--- config.mk ---
export PLATFORM = ihp-sg13g2
export DESIGN_NAME = pc_sequencer
export DESIGN_NICKNAME = d
export VERILOG_FILES = /design/src/rtl/riscv_pkg.sv /design/src/rtl/pc_redirect_buf.sv /design/src/rtl/pc_sequencer.sv
export SDC_FILE = /design/constraint.sdc
export NUM_CORES = 1
export LEC_CHECK = 0
export BUFFER_PORTS_ARGS = -buffer_cell sg13g2_buf_2
export CORE_ASPECT_RATIO = 0.6
export CORE_MARGIN = 20
export CORE_UTILIZATION = 55
export CTS_CLUSTER_DIAMETER = 80
export DETAILED_ROUTE_END_ITERATION = 16
export GPL_ROUTABILITY_DRIVEN = 0
export PLACE_DENSITY = 0.84
export SYNTH_ARGS = -nofsm -noshare
export SYNTH_HDL_FRONTEND = slang
export SYNTH_HIERARCHICAL = 1
export SYNTH_SLANG_ARGS = --single-unit
--- constraint.sdc ---
create_clock -name clk -period 4.4 [get_ports clk]
set_input_delay 0.66 -clock clk [delete_from_list [all_inputs] [get_ports clk]]
set_output_delay 0.66 -clock clk [all_outputs]
set_load 0.02 [all_outputs]
--- src/rtl/riscv_pkg.sv ---
// rtl/riscv_pkg.sv - shared fetch-stage constants and sequencer state encoding
package riscv_pkg;

  typedef enum logic [1:0] {
    ST_IDLE  = 2'd0,
    ST_FETCH = 2'd1,
    ST_HALT  = 2'd2
  } seq_state_e;

  localparam int unsigned INSTR_BYTES   = 4;
  localparam logic [31:0] DEF_BOOT_ADDR = 32'h0000_0000;
  localparam logic [31:0] DEF_TRAP_VEC  = 32'h0000_0100;

endpackage

--- src/rtl/pc_redirect_buf.sv ---
// rtl/pc_redirect_buf.sv - single-entry pending redirect register
module pc_redirect_buf #(
  parameter int W = 32
) (
  input  logic         clk,
  input  logic         reset,
  input  logic         load,
  input  logic         clear,
  input  logic [W-1:0] load_data,
  output logic         pend_vld,
  output logic [W-1:0] pend_data
);

  // load wins over clear so a newer redirect always overwrites an older one
  always_ff @(posedge clk or negedge reset) begin
    if (!reset) begin
      pend_vld  <= 1'b0;
      pend_data <= '0;
    end else if (load) begin
      pend_vld  <= 1'b1;
      pend_data <= load_data;
    end else if (clear) begin
      pend_vld  <= 1'b0;
    end
  end

endmodule

--- src/rtl/pc_sequencer.sv ---
// rtl/pc_sequencer.sv - next-PC controller and imem request FSM; PC_SEQ_MISALIGN_TRAP_EN enables misaligned-target trap
module pc_sequencer
  import riscv_pkg::*;
#(
  parameter logic [31:0] BOOT_ADDR = DEF_BOOT_ADDR,
  parameter logic [31:0] TRAP_VEC  = DEF_TRAP_VEC,
  parameter int          CNT_W     = 32
) (
  input  logic             clk,
  input  logic             reset,
  input  logic [31:0]      pc_cur_i,
  output logic [31:0]      pc_next_o,
  input  logic             stall_i,
  input  logic             br_taken_i,
  input  logic [31:0]      br_target_i,
  input  logic             jmp_i,
  input  logic [31:0]      jmp_target_i,
  input  logic             halt_i,
  output logic             imem_req_o,
  output logic [31:0]      imem_addr_o,
  input  logic             imem_ack_i,
  output logic             flush_o,
  output logic             halted_o,
  output logic [CNT_W-1:0] fetch_cnt_o,
  output logic             trap_o,
  output logic [31:0]      trap_addr_o
);

  seq_state_e  state;
  logic        redirect;
  logic [31:0] raw_tgt;
  logic [31:0] eff_tgt;
  logic        pend_vld;
  logic [31:0] pend_addr;
  logic        pend_load;
  logic        consume_now;
  logic        consume_pend;
  logic        cnt_inc;

  assign redirect    = br_taken_i | jmp_i;
  assign raw_tgt     = br_taken_i ? br_target_i : jmp_target_i;
  assign imem_addr_o = pc_cur_i;

`ifdef PC_SEQ_MISALIGN_TRAP_EN
  localparam int PEND_W = 65;
  logic              misalign;
  logic [PEND_W-1:0] pend_data;
  logic              trap_hit;
  logic [31:0]       trap_tgt;

  assign misalign  = raw_tgt[1:0] != 2'b00;
  assign eff_tgt   = misalign ? TRAP_VEC : raw_tgt;
  assign pend_addr = pend_data[31:0];

  // the pending entry carries the original target so a late-consumed trap still reports it
  always_comb begin
    trap_hit = 1'b0;
    trap_tgt = raw_tgt;
    if (consume_now) begin
      trap_hit = misalign;
    end else if (consume_pend) begin
      trap_hit = pend_data[64];
      trap_tgt = pend_data[63:32];
    end
  end

  assign trap_o = trap_hit;

  always_ff @(posedge clk or negedge reset) begin
    if (!reset) begin
      trap_addr_o <= '0;
    end else if (trap_hit) begin
      trap_addr_o <= trap_tgt;
    end
  end

  pc_redirect_buf #(.W(PEND_W)) u_pend (
    .clk       (clk),
    .reset     (reset),
    .load      (pend_load),
    .clear     (consume_now | consume_pend),
    .load_data ({misalign, raw_tgt, eff_tgt}),
    .pend_vld  (pend_vld),
    .pend_data (pend_data)
  );
`else
  assign eff_tgt     = raw_tgt & ~32'h3;
  assign trap_o      = 1'b0;
  assign trap_addr_o = '0;

  pc_redirect_buf #(.W(32)) u_pend (
    .clk       (clk),
    .reset     (reset),
    .load      (pend_load),
    .clear     (consume_now | consume_pend),
    .load_data (eff_tgt),
    .pend_vld  (pend_vld),
    .pend_data (pend_addr)
  );
`endif

  always_comb begin
    pc_next_o    = pc_cur_i;
    flush_o      = 1'b0;
    pend_load    = 1'b0;
    consume_now  = 1'b0;
    consume_pend = 1'b0;
    cnt_inc      = 1'b0;
    case (state)
      ST_IDLE: pc_next_o = BOOT_ADDR;
      ST_FETCH: begin
        if (!halt_i) begin
          if (redirect && imem_ack_i) begin
            pc_next_o   = eff_tgt;
            flush_o     = 1'b1;
            consume_now = 1'b1;
          end else if (redirect) begin
            pend_load = 1'b1;
          end else if (imem_ack_i && stall_i) begin
            flush_o = 1'b1;
          end else if (imem_ack_i && pend_vld) begin
            pc_next_o    = pend_addr;
            flush_o      = 1'b1;
            consume_pend = 1'b1;
          end else if (imem_ack_i) begin
            pc_next_o = pc_cur_i + 32'(INSTR_BYTES);
            cnt_inc   = 1'b1;
          end
        end
      end
      default: ;
    endcase
  end

  always_ff @(posedge clk or negedge reset) begin
    if (!reset) begin
      state       <= ST_IDLE;
      imem_req_o  <= 1'b0;
      halted_o    <= 1'b0;
      fetch_cnt_o <= '0;
    end else begin
      case (state)
        ST_IDLE: begin
          state      <= ST_FETCH;
          imem_req_o <= 1'b1;
        end
        ST_FETCH: begin
          if (halt_i) begin
            state      <= ST_HALT;
            imem_req_o <= 1'b0;
            halted_o   <= 1'b1;
          end else if (cnt_inc) begin
            fetch_cnt_o <= fetch_cnt_o + CNT_W'(1);
          end
        end
        default: ;
      endcase
    end
  end

endmodule
--- ihp-sg13g2_excerpts/config.mk ---
# Some lines of ihp-sg13g2/config.mk
# A value set with ?= is a default, which the design's own settings replace.
export DONT_USE_CELLS += \
sg13g2_lgcp_1 \
sg13g2_sighold \
sg13g2_slgcp_1 \
sg13g2_dfrbp_2
export MIN_ROUTING_LAYER    ?= Metal2
export MAX_ROUTING_LAYER    ?= Metal5
--- ihp-sg13g2_excerpts/tech.lef ---
# Some lines of ihp-sg13g2/lef/sg13g2_tech.lef
LAYER Metal2
  TYPE ROUTING ;
  DIRECTION VERTICAL ;
  PITCH 0.48 ;
  WIDTH 0.20 ;
END Metal2
LAYER Metal3
  TYPE ROUTING ;
  DIRECTION HORIZONTAL ;
  PITCH 0.42 ;
  WIDTH 0.20 ;
END Metal3
LAYER Metal4
  TYPE ROUTING ;
  DIRECTION VERTICAL ;
  PITCH 0.48 ;
  WIDTH 0.20 ;
END Metal4
LAYER Metal5
  TYPE ROUTING ;
  DIRECTION HORIZONTAL ;
  PITCH 0.42 ;
  WIDTH 0.20 ;
END Metal5
# Some lines of ihp-sg13g2/lef/sg13g2_stdcell.lef
SITE CoreSite
  CLASS CORE ;
  SIZE 0.48 BY 3.78 ;
END CoreSite
--- ihp-sg13g2_excerpts/setRC.tcl ---
# Some lines of ihp-sg13g2/setRC.tcl
# kohm/um and pF/um, for estimates until the routed wires are extracted.
set_layer_rc -layer Metal2 -resistance 2.53519E-03 -capacitance 1.69121E-04
set_layer_rc -layer Metal3 -resistance 1.54329E-03 -capacitance 1.82832E-04
set_layer_rc -layer Metal4 -resistance 6.31424E-04 -capacitance 1.66454E-04
set_layer_rc -layer Metal5 -resistance 6.84051E-04 -capacitance 8.57431E-05
set_wire_rc -signal -resistance 2.07259E-03 -capacitance 1.73072E-04
set_wire_rc -clock -resistance 2.48603E-03 -capacitance 1.44812E-04
--- ihp-sg13g2_excerpts/cells.lib ---
/* Excerpt of the cell library that the flow read, with its values unchanged. It holds, for a
   selection of cell families, the type with the most total area after synthesis (run 1). Some cells
   of the worst setup path after layout (run 1) are included. Some of that path's arcs have their
   delay table, with only the index points near the path's slews and loads. Of an arc's conditions,
   only those that set its delay on the path are kept. Other cells, attributes and tables are
   omitted. */
/* ihp-sg13g2/lib/sg13g2_stdcell_typ_1p20V_25C.lib */
library (sg13g2_stdcell_typ_1p20V_25C) {
  delay_model : table_lookup;
  capacitive_load_unit (1,pf);
  leakage_power_unit : "1pW";
  time_unit : "1ns";
  voltage_unit : "1V";
  input_threshold_pct_fall : 50;
  input_threshold_pct_rise : 50;
  nom_temperature : 25;
  nom_voltage : 1.2;
  output_threshold_pct_fall : 50;
  output_threshold_pct_rise : 50;
  slew_lower_threshold_pct_fall : 20;
  slew_lower_threshold_pct_rise : 20;
  slew_upper_threshold_pct_fall : 80;
  slew_upper_threshold_pct_rise : 80;
  operating_conditions (sg13g2_stdcell_typ_1p20V_25C) {
    process : 1;
    temperature : 25;
    voltage : 1.2;
  }
  lu_table_template (TIMING_DELAY_7x7ds1) {
    variable_1 : input_net_transition;
    variable_2 : total_output_net_capacitance;
  }
  cell (sg13g2_a221oi_1) {
    area : 14.5152;
    pin (Y) {
      direction : "output";
      function : "!((A1*A2)+(B1*B2)+C1)";
      timing () {
        related_pin : "A2";
        timing_sense : negative_unate;
        timing_type : combinational;
        when : "(A1 * !B1 * !B2 * !C1)";
        cell_fall (TIMING_DELAY_7x7ds1) {
          index_1 ("0.0186, 0.0966");
          index_2 ("0.001, 0.0234");
          values ( \
            "0.0552026, 0.155315", \
            "0.0883934, 0.192661" \
          );
        }
      }
    }
    pin (A1) {
      direction : "input";
      capacitance : 0.00296655;
    }
    pin (A2) {
      direction : "input";
      capacitance : 0.00300247;
    }
    pin (B1) {
      direction : "input";
      capacitance : 0.00292453;
    }
    pin (B2) {
      direction : "input";
      capacitance : 0.00302059;
    }
    pin (C1) {
      direction : "input";
      capacitance : 0.0028559;
    }
  }
  cell (sg13g2_and2_1) {
    area : 9.072;
    pin (X) {
      direction : "output";
      function : "(A*B)";
      timing () {
        related_pin : "B";
        timing_sense : positive_unate;
        timing_type : combinational;
        cell_rise (TIMING_DELAY_7x7ds1) {
          index_1 ("0.0966, 0.174");
          index_2 ("0.001, 0.0234");
          values ( \
            "0.101782, 0.171414", \
            "0.12286, 0.19369" \
          );
        }
      }
    }
    pin (A) {
      direction : "input";
      capacitance : 0.00254256;
    }
    pin (B) {
      direction : "input";
      capacitance : 0.00253612;
    }
  }
  cell (sg13g2_buf_1) {
    area : 7.2576;
    cell_leakage_power : 110.317;
    pin (X) {
      direction : "output";
      function : "A";
    }
    pin (A) {
      direction : "input";
      capacitance : 0.00226339;
    }
  }
  cell (sg13g2_dfrbpq_1) {
    area : 48.9888;
    cell_leakage_power : 510.516;
    pin (Q) {
      direction : "output";
      function : "IQ";
    }
    pin (CLK) {
      direction : "input";
      capacitance : 0.00276968;
    }
    pin (D) {
      direction : "input";
      capacitance : 0.00141962;
    }
    pin (RESET_B) {
      direction : "input";
      capacitance : 0.00508666;
    }
    ff (IQ,IQN) {
      clear : "RESET_B'";
      clocked_on : "CLK";
      next_state : "D";
    }
  }
  cell (sg13g2_mux2_1) {
    area : 18.144;
    cell_leakage_power : 246.339;
    pin (X) {
      direction : "output";
      function : "(!S*A0)+(S*A1)";
    }
    pin (A0) {
      direction : "input";
      capacitance : 0.00278055;
    }
    pin (A1) {
      direction : "input";
      capacitance : 0.00288461;
    }
    pin (S) {
      direction : "input";
      capacitance : 0.00505031;
    }
  }
  cell (sg13g2_nand2b_1) {
    area : 9.072;
    pin (Y) {
      direction : "output";
      function : "!(!A_N*B)";
      timing () {
        related_pin : "A_N";
        timing_sense : positive_unate;
        timing_type : combinational;
        cell_fall (TIMING_DELAY_7x7ds1) {
          index_1 ("0.0186, 0.0966, 0.174");
          index_2 ("0.001, 0.0234, 0.039");
          values ( \
            "0.0626503, 0.158686, 0.222765", \
            "0.0948581, 0.191487, 0.25572", \
            "0.11484, 0.211766, 0.276001" \
          );
        }
      }
    }
    pin (A_N) {
      direction : "input";
      capacitance : 0.00224218;
    }
    pin (B) {
      direction : "input";
      capacitance : 0.00302537;
    }
  }
  cell (sg13g2_nor3_1) {
    area : 9.072;
    pin (Y) {
      direction : "output";
      function : "!(A+B+C)";
      timing () {
        related_pin : "B";
        timing_sense : negative_unate;
        timing_type : combinational;
        cell_rise (TIMING_DELAY_7x7ds1) {
          index_1 ("0.174, 0.3294");
          index_2 ("0.039, 0.0648");
          values ( \
            "0.462346, 0.688677", \
            "0.51581, 0.743072" \
          );
        }
      }
    }
    pin (A) {
      direction : "input";
      capacitance : 0.00301098;
    }
    pin (B) {
      direction : "input";
      capacitance : 0.00302226;
    }
    pin (C) {
      direction : "input";
      capacitance : 0.00289876;
    }
  }
}
# The excerpt's cells in the synthesized netlist (run 1)

Instances and area:

| library cell                  | number | area (µm²) |
|---|---|---|
| dfrbpq_1                      | 68     | 3331.2 |
| mux2_1                        | 59     | 1070.5 |
| buf_1                         | 96     | 696.7 |
| a221oi_1                      | 15     | 217.7 |
| nor3_1                        | 16     | 145.2 |
| nand2b_1                      | 13     | 117.9 |
| and2_1                        | 11     | 99.8 |
| types not in the excerpt (29) | 342    | 3553.8 |
| all cells                     | 620    | 9232.8 |

# Slew, load and delay along the final worst setup path (run 1)

Loads are pin plus wire capacitance. Wire resistance can move a delay away from a plain table lookup.

Path kind: input -> output
Arrival at the input port: 0.6600 ns

Arc by arc:

| library cell | pins     | transitions  | input wire delay (ns) | slew at the input (ns) | output load (pF) | arc delay (ns) | output arrival (ns) |
|---|---|---|---|---|---|---|---|
| buf_2        | A to X   | rise to rise | 0.0001                | 0.0002                 | 0.0348           | 0.0983         | 0.7584 |
| nand2_1      | A to Y   | rise to fall | 0.0008                | 0.0796                 | 0.0391           | 0.2210         | 0.9802 |
| nor3_1       | B to Y   | fall to rise | 0.0003                | 0.2286                 | 0.0447           | 0.5310         | 1.5116 |
| buf_1        | A to X   | rise to rise | 0.0008                | 0.5779                 | 0.0384           | 0.2806         | 1.7929 |
| and2_1       | B to X   | rise to rise | 0.0005                | 0.1640                 | 0.0168           | 0.1700         | 1.9634 |
| a221oi_1     | A2 to Y  | rise to fall | 0.0001                | 0.0806                 | 0.0064           | 0.1063         | 2.0698 |
| nand2b_1     | A_N to Y | fall to fall | 0.0000                | 0.0894                 | 0.0035           | 0.1027         | 2.1726 |
| a22oi_1      | A1 to Y  | fall to rise | 0.0000                | 0.0476                 | 0.0078           | 0.1048         | 2.2774 |
| buf_2        | A to X   | rise to rise | 0.0001                | 0.1088                 | 0.0240           | 0.1330         | 2.4105 |

Arrival: 2.4109 ns
Data required time: 3.7400 ns
Slack: 1.3291 ns

==> flow_metrics.tcl, run 1 <==
set metrics [dict create \
    status "finished, violations left" \
    violations "fanout limit" \
    dr.pass1.iters 5 \
    tapcell.inserted 0 \
    fp.dieH_um 140 \
    slew_viol_final 0 \
    setup_ws_ns 1.33 \
    critical_path_buf_inv_count 3 \
    finalSetupTns_ns 0 \
    fp.dieW_um 207 \
    path_cells "buf_2 > nand2_1 > nor3_1 > buf_1 > and2_1 > a221oi_1 > nand2b_1 > a22oi_1 > buf_2" \
    antenna_cells 0 \
    synth_area_per_cell_um2 14.9 \
    worstPathArrival_ns 2.41 \
    cts_tree "done" \
    rsz0062_at_grt "no" \
    grt.overflow.total 0 \
    r2r_slack_ns 2.41 \
    switching_power_uw 375 \
    p_leak_nw 354 \
    grt_pass1_wl_um 39300 \
    start_kind "input port" \
    hold_depth 1 \
    nets 910 \
    drt-initial-drc-count 419 \
    layout-drive-gt1-share_pct 27.8 \
    grt_max_degree 17 \
    cts_max_path_buffers 2 \
    grt_pass1_vias 5327 \
    hpwl_um 22200 \
    row_count 25 \
    avgRoutedWirePerCell_um 32.5 \
    min_path_type "reg -> reg" \
    clock_sinks 68 \
    syn_area_mm2 0.00923 \
    ant_nets 0 \
    cts_made_buffers 17 \
    switching_share_pct 19.8 \
    path_class "in -> out" \
    ctsHoldBuffers 0 \
    grt_usage_pct 12.0 \
    regArea_mm2 0.00333 \
    fillers 724 \
    hold_viol 0 \
    path_max_fanout 8 \
    fin_crit_sh_pct 69.8 \
    port_buffers 197 \
    vias_per_cell 6.38 \
    num_io_pins 235 \
    ys_ff_latch 68 \
    cts_resized 0 \
    start_util_pct 58.5 \
    max_cap_viol_count 0 \
    pwr-share-comb_pct 11.8 \
    drc 0 \
    crit_family "simple AND/OR/NAND/NOR gates" \
    vias 5211 \
    rr_startpoint "state[0]" \
    clock_latency_ns 0.29 \
    yosysSeqAreaShare_pct 36.1 \
    multi_input_area_mm2 0.00484 \
    fmax_ghz 0.326 \
    drv_fanout 1 \
    end_kind "output pin" \
    ff2ff_path_depth 7 \
    cpPeakStageDelay_ns 0.53 \
    seqPwrFrac_pct 47.1 \
    ctsHtreeMaxLevel 4 \
    ir_drop_v 0.00652 \
    required_ns 3.74 \
    areaGrowthSynthToFinish_pct 23.9 \
    syn-instance-count 620 \
    pre_cts_ws_ns 1.38 \
    grt_antenna_before_repair 0 \
    slew_headroom_pct 77.0 \
    synth_cell_types 36 \
    postCtsSetupRepairBufs 0 \
    skew_ns 0.00401 \
    core_mm2 0.0158 \
    p_per_area_mw_per_mm2 166 \
    path_common_cell "buf_2" \
    p_int_mw 1.53 \
    die-area_mm2 0.0291 \
    path_clk_slew_ns 0.03 \
    setup_violations 0 \
    critPathSlowestCell "nor3_1" \
    holdPathEnd "fetch_cnt_o[31]" \
    synth_warnings 4 \
    p_clk_share_pct 41.1 \
    wl_um 26600 \
    regToRegEndpoint "u_pend/pend_data[21]" \
    min_from "fetch_cnt_o[31]" \
    worst_pin_slew_ns 0.578 \
    period_needed_ns 3.07 \
    cts-root-buf "buf_8" \
    p_total_mw 1.90 \
]
[power by group through the flow]
stage          clock (mW)  sequential (mW)  combinational, mW
6_report            0.781            0.895              0.225
3_3_place_gp            0            0.900              0.212
3_5_place_dp            0            0.901              0.219
4_1_cts             0.788            0.895              0.220
5_1_grt             0.815            0.897              0.241
2_1_floorplan           0            0.899              0.130
[worst max-delay path by stage]
stage	start	to	slack, ns	cells past startpoint
detailed placement	imem_ack_i	pc_next_o[30]	1.38	9
floorplan	pc_cur_i[2]	pc_next_o[23]	1.91	9
CTS	imem_ack_i	pc_next_o[30]	1.36	9
global placement	imem_ack_i	pc_next_o[30]	1.41	9
global route	imem_ack_i	pc_next_o[30]	1.19	9
finish	imem_ack_i	pc_next_o[30]	1.33	9
[layout by cell type, fill, tap and decap left out, drive strengths merged, types with 3 or more instances in the layout]
cell type and count:
and4 3, nand4 21, nand2b 13, nor2 27
and3 5, nor2b 16, nand3b 4, nor4 5
a22oi 17, dfrbpq 68, xnor2 23, a21o 8
nand2 41, or2 4, nor3 20, and2 11
a221oi 15, buf 257, xor2 10, a21oi 31
nand3 32, o21ai 53, or4 4, tielo 35
inv 30, mux2 62
[sequential cells by signal, summed over array words and instances (netlist names)]
name              cells
fetch_cnt_o          32
u_pend/pend_data     32
state                 2
halted_o              1
u_pend/pend_vld       1
[stage by stage]
stage	area (µm²)	instances	hold WS, ns	util, %
6_report	11400	817	0.275	72.5
5_1_grt	11400	817	0.302	72.5
4_1_cts	11400	817	0.279	72.5
3_5_place_dp	10600	788	0.272	67.3
3_3_place_gp	10600	788	0.265	67.3
2_1_floorplan	9480	654	0.297	-
[per-layer routing]
metal / routed length (µm) / GRT usage [%] / vias to the layer above
Metal1: - / - / 2529
Metal4: 1300 / 0.293 / 18
Metal2: 12700 / 27.9 / 2407
Metal5: 92 / 0 / -
Metal3: 12500 / 20.4 / 257
[cell usage after synthesis, drive strengths merged]
library cell	instances	area (µm²)
a21o	8	102
a21oi	31	281
a221oi	15	218
a22oi	17	184
and2	11	99.8
and3	5	63.5
and4	3	43.5
buf	106	953
dfrbpq	68	3330
inv	18	98.0
mux2	62	1130
nand2	41	301
nand2b	13	118
nand3	32	290
nand3b	4	50.8
nand4	21	229
nor2	27	196
nor2b	16	149
nor3	20	210
nor4	5	98.0
o21ai	53	481
or2	4	36.3
or3	2	25.4
or4	4	58.1
tielo	1	7.26
xnor2	23	334
xor2	10	145
[cell families (layout without fill, tap and decap cells)]
group,Yosys count,count (layout),share of synthesized area (%)
buffers and inverters,124,287,11.4
AOI/OAI and AO/OA,124,124,13.7
DFF,68,68,36.1
xor gates and xnor gates,33,33,5.19
and+or+nand+nor,208,208,21.3
other,1,35,0.0786
muxes,62,62,12.2
[layout make-up]
cell class              instances  share of cell area [%]
flip-flops and latches         68                    29.1
clock inverters                12                   0.571
clock buffers                  17                    6.55
inverters                      18                   0.856
repair buffers                240                    18.3
multi-input cells             427                    42.3
tie cells                      35                    2.22
(Power assumes the default switching activity.)
==> run 2: changes to the inputs <==
CORE_UTILIZATION = 51   (was 55)
PLACE_DENSITY = 0.79   (was 0.84)
clock period = 3.15 ns   (was 4.4 ns; I/O delays follow)
==> run 2 against run 1 <==
Against the previous run: the run still ends with fanout limit unresolved; via count is 3.4% lower; worst setup slack worse by 0.82 ns; sequential power increased by 40%; power increased by 39%; combinational power up 39%; core utilization down 5.1 points; clock-buffer cell count unchanged; non-clock buffer count increased by 3; first-iteration DRC count down 20%; clock power rose by 38%; register-to-register slack got worse by 1.1 ns; critical path type unchanged; highest routed layer unchanged.
==> flow_metrics.tcl, run 2 (synthesized netlist as in run 1, its figures left out) <==
set metrics [dict create \
    grt_usage_pct 10.8 \
    min_path_type "reg -> reg" \
    fp.dieW_um 214 \
    fillers 836 \
    start_kind "input port" \
    dr.pass1.iters 4 \
    areaGrowthSynthToFinish_pct 24.2 \
    clock_latency_ns 0.29 \
    switching_share_pct 19.5 \
    path_clk_slew_ns 0.03 \
    slew_viol_final 0 \
    fp.dieH_um 144 \
    place_inst 791 \
    nets 913 \
    cts_max_path_buffers 2 \
    cts_made_buffers 17 \
    grt.overflow.total 0 \
    skew_ns 0.00750 \
    max_cap_viol_count 0 \
    hold_viol 0 \
    seqPwrFrac_pct 47.3 \
    drv_fanout 1 \
    antenna_cells 0 \
    grt_pass1_vias 5200 \
    switching_power_uw 515 \
    pre_cts_ws_ns 0.554 \
    p_clk_share_pct 40.9 \
    wl_um 25900 \
    finalSetupTns_ns 0 \
    hpwl_um 21500 \
    cts-root-buf "buf_8" \
    cts_tree "done" \
    ctsHtreeMaxLevel 4 \
    die-area_mm2 0.0308 \
    setup_violations 0 \
    slew_headroom_pct 84.5 \
    layout-drive-gt1-share_pct 27.8 \
    p_per_area_mw_per_mm2 231 \
    top_regs "fetch_cnt_o (32), u_pend/pend_data (32), state (2)" \
    avgRoutedWirePerCell_um 31.5 \
    rsz0062_at_grt "no" \
    row_count 26 \
    cts_resized 0 \
    drt-initial-drc-count 337 \
    grt_max_degree 17 \
    worstPathArrival_ns 2.17 \
    path_class "in -> out" \
    period_needed_ns 2.64 \
    end_kind "output pin" \
    ctsHoldBuffers 0 \
    pwr-share-comb_pct 11.8 \
    drc 0 \
    p_int_mw 2.13 \
    ir_drop_v 0.00287 \
    ant_nets 0 \
    final_common_cell "buf_2" \
    final_cells 820 \
    port_buffers 197 \
    vias 5034 \
    setup_ws_ns 0.506 \
    mostFrequentLayoutCells "buf_2 (197), dfrbpq_1 (68), mux2_1 (59)" \
    num_io_pins 235 \
    start_util_pct 54.2 \
    grt_antenna_before_repair 0 \
    required_ns 2.68 \
    status "finished, violations left" \
    violations "fanout limit" \
    worst_pin_slew_ns 0.388 \
    p_leak_nw 426 \
    fmax_ghz 0.378 \
    fin_crit_sh_pct 83.9 \
    postCtsSetupRepairBufs 0 \
    clock_sinks 68 \
    grt_pass1_wl_um 37800 \
    vias_per_cell 6.14 \
    path_max_fanout 7 \
    tapcell.inserted 0 \
    core_mm2 0.0170 \
]
run 2: cell types whose count changed in the layout (fill, tap and decap cells not counted):
cell | before | now
buf_1 | 43 | 45
buf_4 | 0 | 1
run 2: area by class of cell:
type / count / area (µm²) / share of cell area (%)
timing repair buffer: 243 / 2130 / 18.6
clock inverter: 12 / 65.3 / 0.569
inverter: 18 / 98.0 / 0.854
multi-input combinational: 427 / 4840 / 42.2
clock buffer: 17 / 749 / 6.53
sequential: 68 / 3330 / 29.0
tie: 35 / 254 / 2.21
run 2: final timing paths:
kind                                 startpoint                   end  slack (ns)  depth (start not counted)
worst max-delay path                 imem_ack_i         pc_next_o[23]        0.51                          9
worst min-delay path            fetch_cnt_o[31]       fetch_cnt_o[31]        0.27                          1
worst max register to register         state[0]       fetch_cnt_o[27]        1.35                          6
worst min register to register  fetch_cnt_o[31]       fetch_cnt_o[31]        0.27                          1
max in group asynchronous                 reset  u_pend/pend_data[19]        2.02                          4
min in group asynchronous                 reset       fetch_cnt_o[15]        0.41                          1
run 2: power groups by stage:
stage	combinational, mW	clock [mW]	sequential [mW]
finish	0.312	1.08	1.25
global route	0.336	1.12	1.25
CTS	0.307	1.10	1.25
detailed placement	0.305	0	1.26
global placement	0.298	0	1.26
floorplan	0.182	0	1.26
run 2: through the flow:
stage / total power [mW] / utilization, % / area (µm²) / hold WS [ns]
2_1_floorplan: 1.44 / - / 9480 / 0.297
3_3_place_gp: 1.56 / 62.6 / 10700 / 0.266
3_5_place_dp: 1.56 / 62.6 / 10700 / 0.273
4_1_cts: 2.65 / 67.4 / 11500 / 0.281
5_1_grt: 2.71 / 67.4 / 11500 / 0.290
6_report: 2.65 / 67.4 / 11500 / 0.273
run 2: layer usage:
layer	global-route usage, %	vias up	wire [µm]
Metal5	0	-	24
Metal4	0.198	6	789
Metal3	19.1	151	12600
Metal2	24.3	2344	12400
Metal1	-	2533	-
run 2: worst max-delay path: stages:
cell	delay [ns]
buf_2	0.08
buf_1	0.15
nand4_1	0.33
or4_1	0.37
nor3_1	0.29
a21oi_1	0.14
o21ai_1	0.10
nand3_1	0.11
buf_2	0.12
==> run 3: changes to the inputs <==
CORE_UTILIZATION = 46   (was 51)
PLACE_DENSITY = 0.75   (was 0.79)
clock period = 2.2 ns   (was 3.15 ns; I/O delays follow)
==> run 3 against run 2 <==
Against the previous run: critical path type is now reg -> out; design area is 0.85% higher; largest power group unchanged; clock power is 44% higher; the flow still finishes with violations (fanout limit); largest cell class unchanged; flip-flop and latch count stayed put; cell count is 1.6% higher.
==> flow_metrics.tcl, run 3 (synthesized netlist as in run 1, its figures left out) <==
set metrics [dict create \
    status "finished, violations left" \
    violations "fanout limit" \
    switching_share_pct 19.4 \
    slew_viol_final 0 \
    fmax_ghz 0.474 \
    setup_violations 0 \
    port_buffers 197 \
    cts_max_path_buffers 2 \
    rsz0062_at_grt "yes" \
    grt_usage_pct 10.0 \
    pwr-share-comb_pct 11.8 \
    hold_depth 2 \
    vias 5010 \
    ir_drop_v 0.00769 \
    num_io_pins 235 \
    hold_ws_ns 0.207 \
    drc 0 \
    row_count 28 \
    r2r_slack_ns 0.31 \
    cts_made_buffers 17 \
    drv_fanout 1 \
    fp.dieH_um 150 \
    cpPeakStageDelay_ns 0.26 \
    multi_input_area_mm2 0.00485 \
    core_mm2 0.0193 \
    min_from "halt_i" \
    grt_pass1_vias 5262 \
    critPathSlowestCell "nand2_1" \
    avgRoutedWirePerCell_um 31.2 \
    path_cells "nor2b_2 > and2_1 > nand2_1 > buf_1 > a21oi_1 > o21ai_1 > o21ai_1 > buf_2" \
    rr_startpoint "state[0]" \
    drt-initial-drc-count 267 \
    areaGrowthSynthToFinish_pct 25.3 \
    nets 926 \
    p_leak_nw 561 \
    p_clk_share_pct 40.9 \
    clock_sinks 68 \
    ff2ff_path_depth 6 \
    hold_viol 0 \
    grt_pass1_wl_um 38000 \
    p_int_mw 3.05 \
    dr.pass1.iters 4 \
    cts-root-buf "buf_8" \
    metal4_length_um 612 \
    hpwl_um 22000 \
    period_needed_ns 2.11 \
    cts_tree "done" \
    regArea_mm2 0.00333 \
    required_ns 1.87 \
    final_common_cell "buf_2" \
    worst_pin_slew_ns 0.395 \
    wl_metal2_um 12700 \
    vias_per_cell 6.01 \
    postCtsSetupRepairBufs 0 \
    worstPathArrival_ns 1.78 \
    path_max_fanout 7 \
    fillers 1021 \
    path_clk_slew_ns 0.03 \
    min_path_type "in -> reg" \
    end_kind "output pin" \
    tapcell.inserted 0 \
    p_total_mw 3.79 \
    crit_family "simple AND/OR/NAND/NOR gates" \
    dr_wl_metal3_um 12600 \
    p_per_area_mw_per_mm2 327 \
    fin_crit_sh_pct 95.9 \
    ctsHoldBuffers 0 \
    fp.dieW_um 223 \
    path_class "reg -> out" \
    top_regs "fetch_cnt_o (32), u_pend/pend_data (32), state (2)" \
    regToRegEndpoint "fetch_cnt_o[29]" \
    grt.overflow.total 0 \
    mostFrequentLayoutCells "buf_2 (199), dfrbpq_1 (68), mux2_1 (59)" \
    ant_nets 0 \
    path_common_cell "o21ai_1" \
    skew_ns 0.00388 \
    max_cap_viol_count 0 \
    grt_antenna_before_repair 0 \
    die-area_mm2 0.0334 \
    grt_max_degree 17 \
    start_util_pct 47.8 \
    layout-drive-gt1-share_pct 27.6 \
    critical_path_buf_inv_count 2 \
    slew_headroom_pct 84.3 \
    seqPwrFrac_pct 47.3 \
    cts_resized 0 \
    clock_latency_ns 0.29 \
    antenna_cells 0 \
    switching_power_uw 735 \
    holdPathEnd "state[0]" \
    start_kind "register" \
    wl_um 26000 \
    ctsHtreeMaxLevel 4 \
]
[run 3: how the worst max path moves through the flow]
stage | from | endpoint | slack, ns | cells after the start
4_1_cts | u_pend/pend_vld | pc_next_o[7] | 0.02 | 7
6_report | state[0] | pc_next_o[6] | 0.09 | 8
3_5_place_dp | br_taken_i | fetch_cnt_o[29] | 0.11 | 7
3_3_place_gp | br_taken_i | pc_next_o[6] | 0.14 | 9
5_1_grt | state[0] | pc_next_o[5] | -0.01 | 8
2_1_floorplan | pc_cur_i[2] | pc_next_o[23] | 0.37 | 9
[run 3: worst register-to-register path: stages (launching register included)]
cell	delay [ns]
dfrbpq_1	0.22
nor2b_2	0.18
nand4_1	0.28
nor4_2	0.35
nand4_1	0.43
nor2_1	0.15
xor2_1	0.14
[run 3: area by class of cell]
type	instances	area share, %
multi-input cells	427	41.9
flip-flops and latches	68	28.8
repair buffers	256	19.2
clock buffers	17	6.48
tie cells	35	2.20
inverters	18	0.847
clock inverters	12	0.565
[run 3: power groups by stage]
| stage | clock network, mW | logic [mW] | registers [mW] |
|---|---|---|---|
| 2_1_floorplan | 0 | 0.261 | 1.80 |
| 3_3_place_gp | 0 | 0.431 | 1.80 |
| 3_5_place_dp | 0 | 0.441 | 1.80 |
| 4_1_cts | 1.57 | 0.441 | 1.79 |
| 5_1_grt | 1.62 | 0.482 | 1.79 |
| 6_report | 1.55 | 0.448 | 1.79 |
[run 3: stage by stage]
stage          area, µm²  instances  setup TNS [ns]  util (%)  worst slack, ns
2_1_floorplan       9480        654               0         -            0.371
5_1_grt            11600        833         -0.0206      59.9         -0.00972
3_3_place_gp       10700        804               0      55.7            0.139
3_5_place_dp       10700        804               0      55.7            0.107
6_report           11600        833               0      59.9           0.0903
4_1_cts            11600        833               0      59.9           0.0196
[run 3: per-layer routing]
layer / global-route usage (%) / part of all wire [%]
Metal3: 17.9 / 49
Metal4: 0 / 2.4
Metal2: 22.8 / 49
Metal5: 0 / 0.21
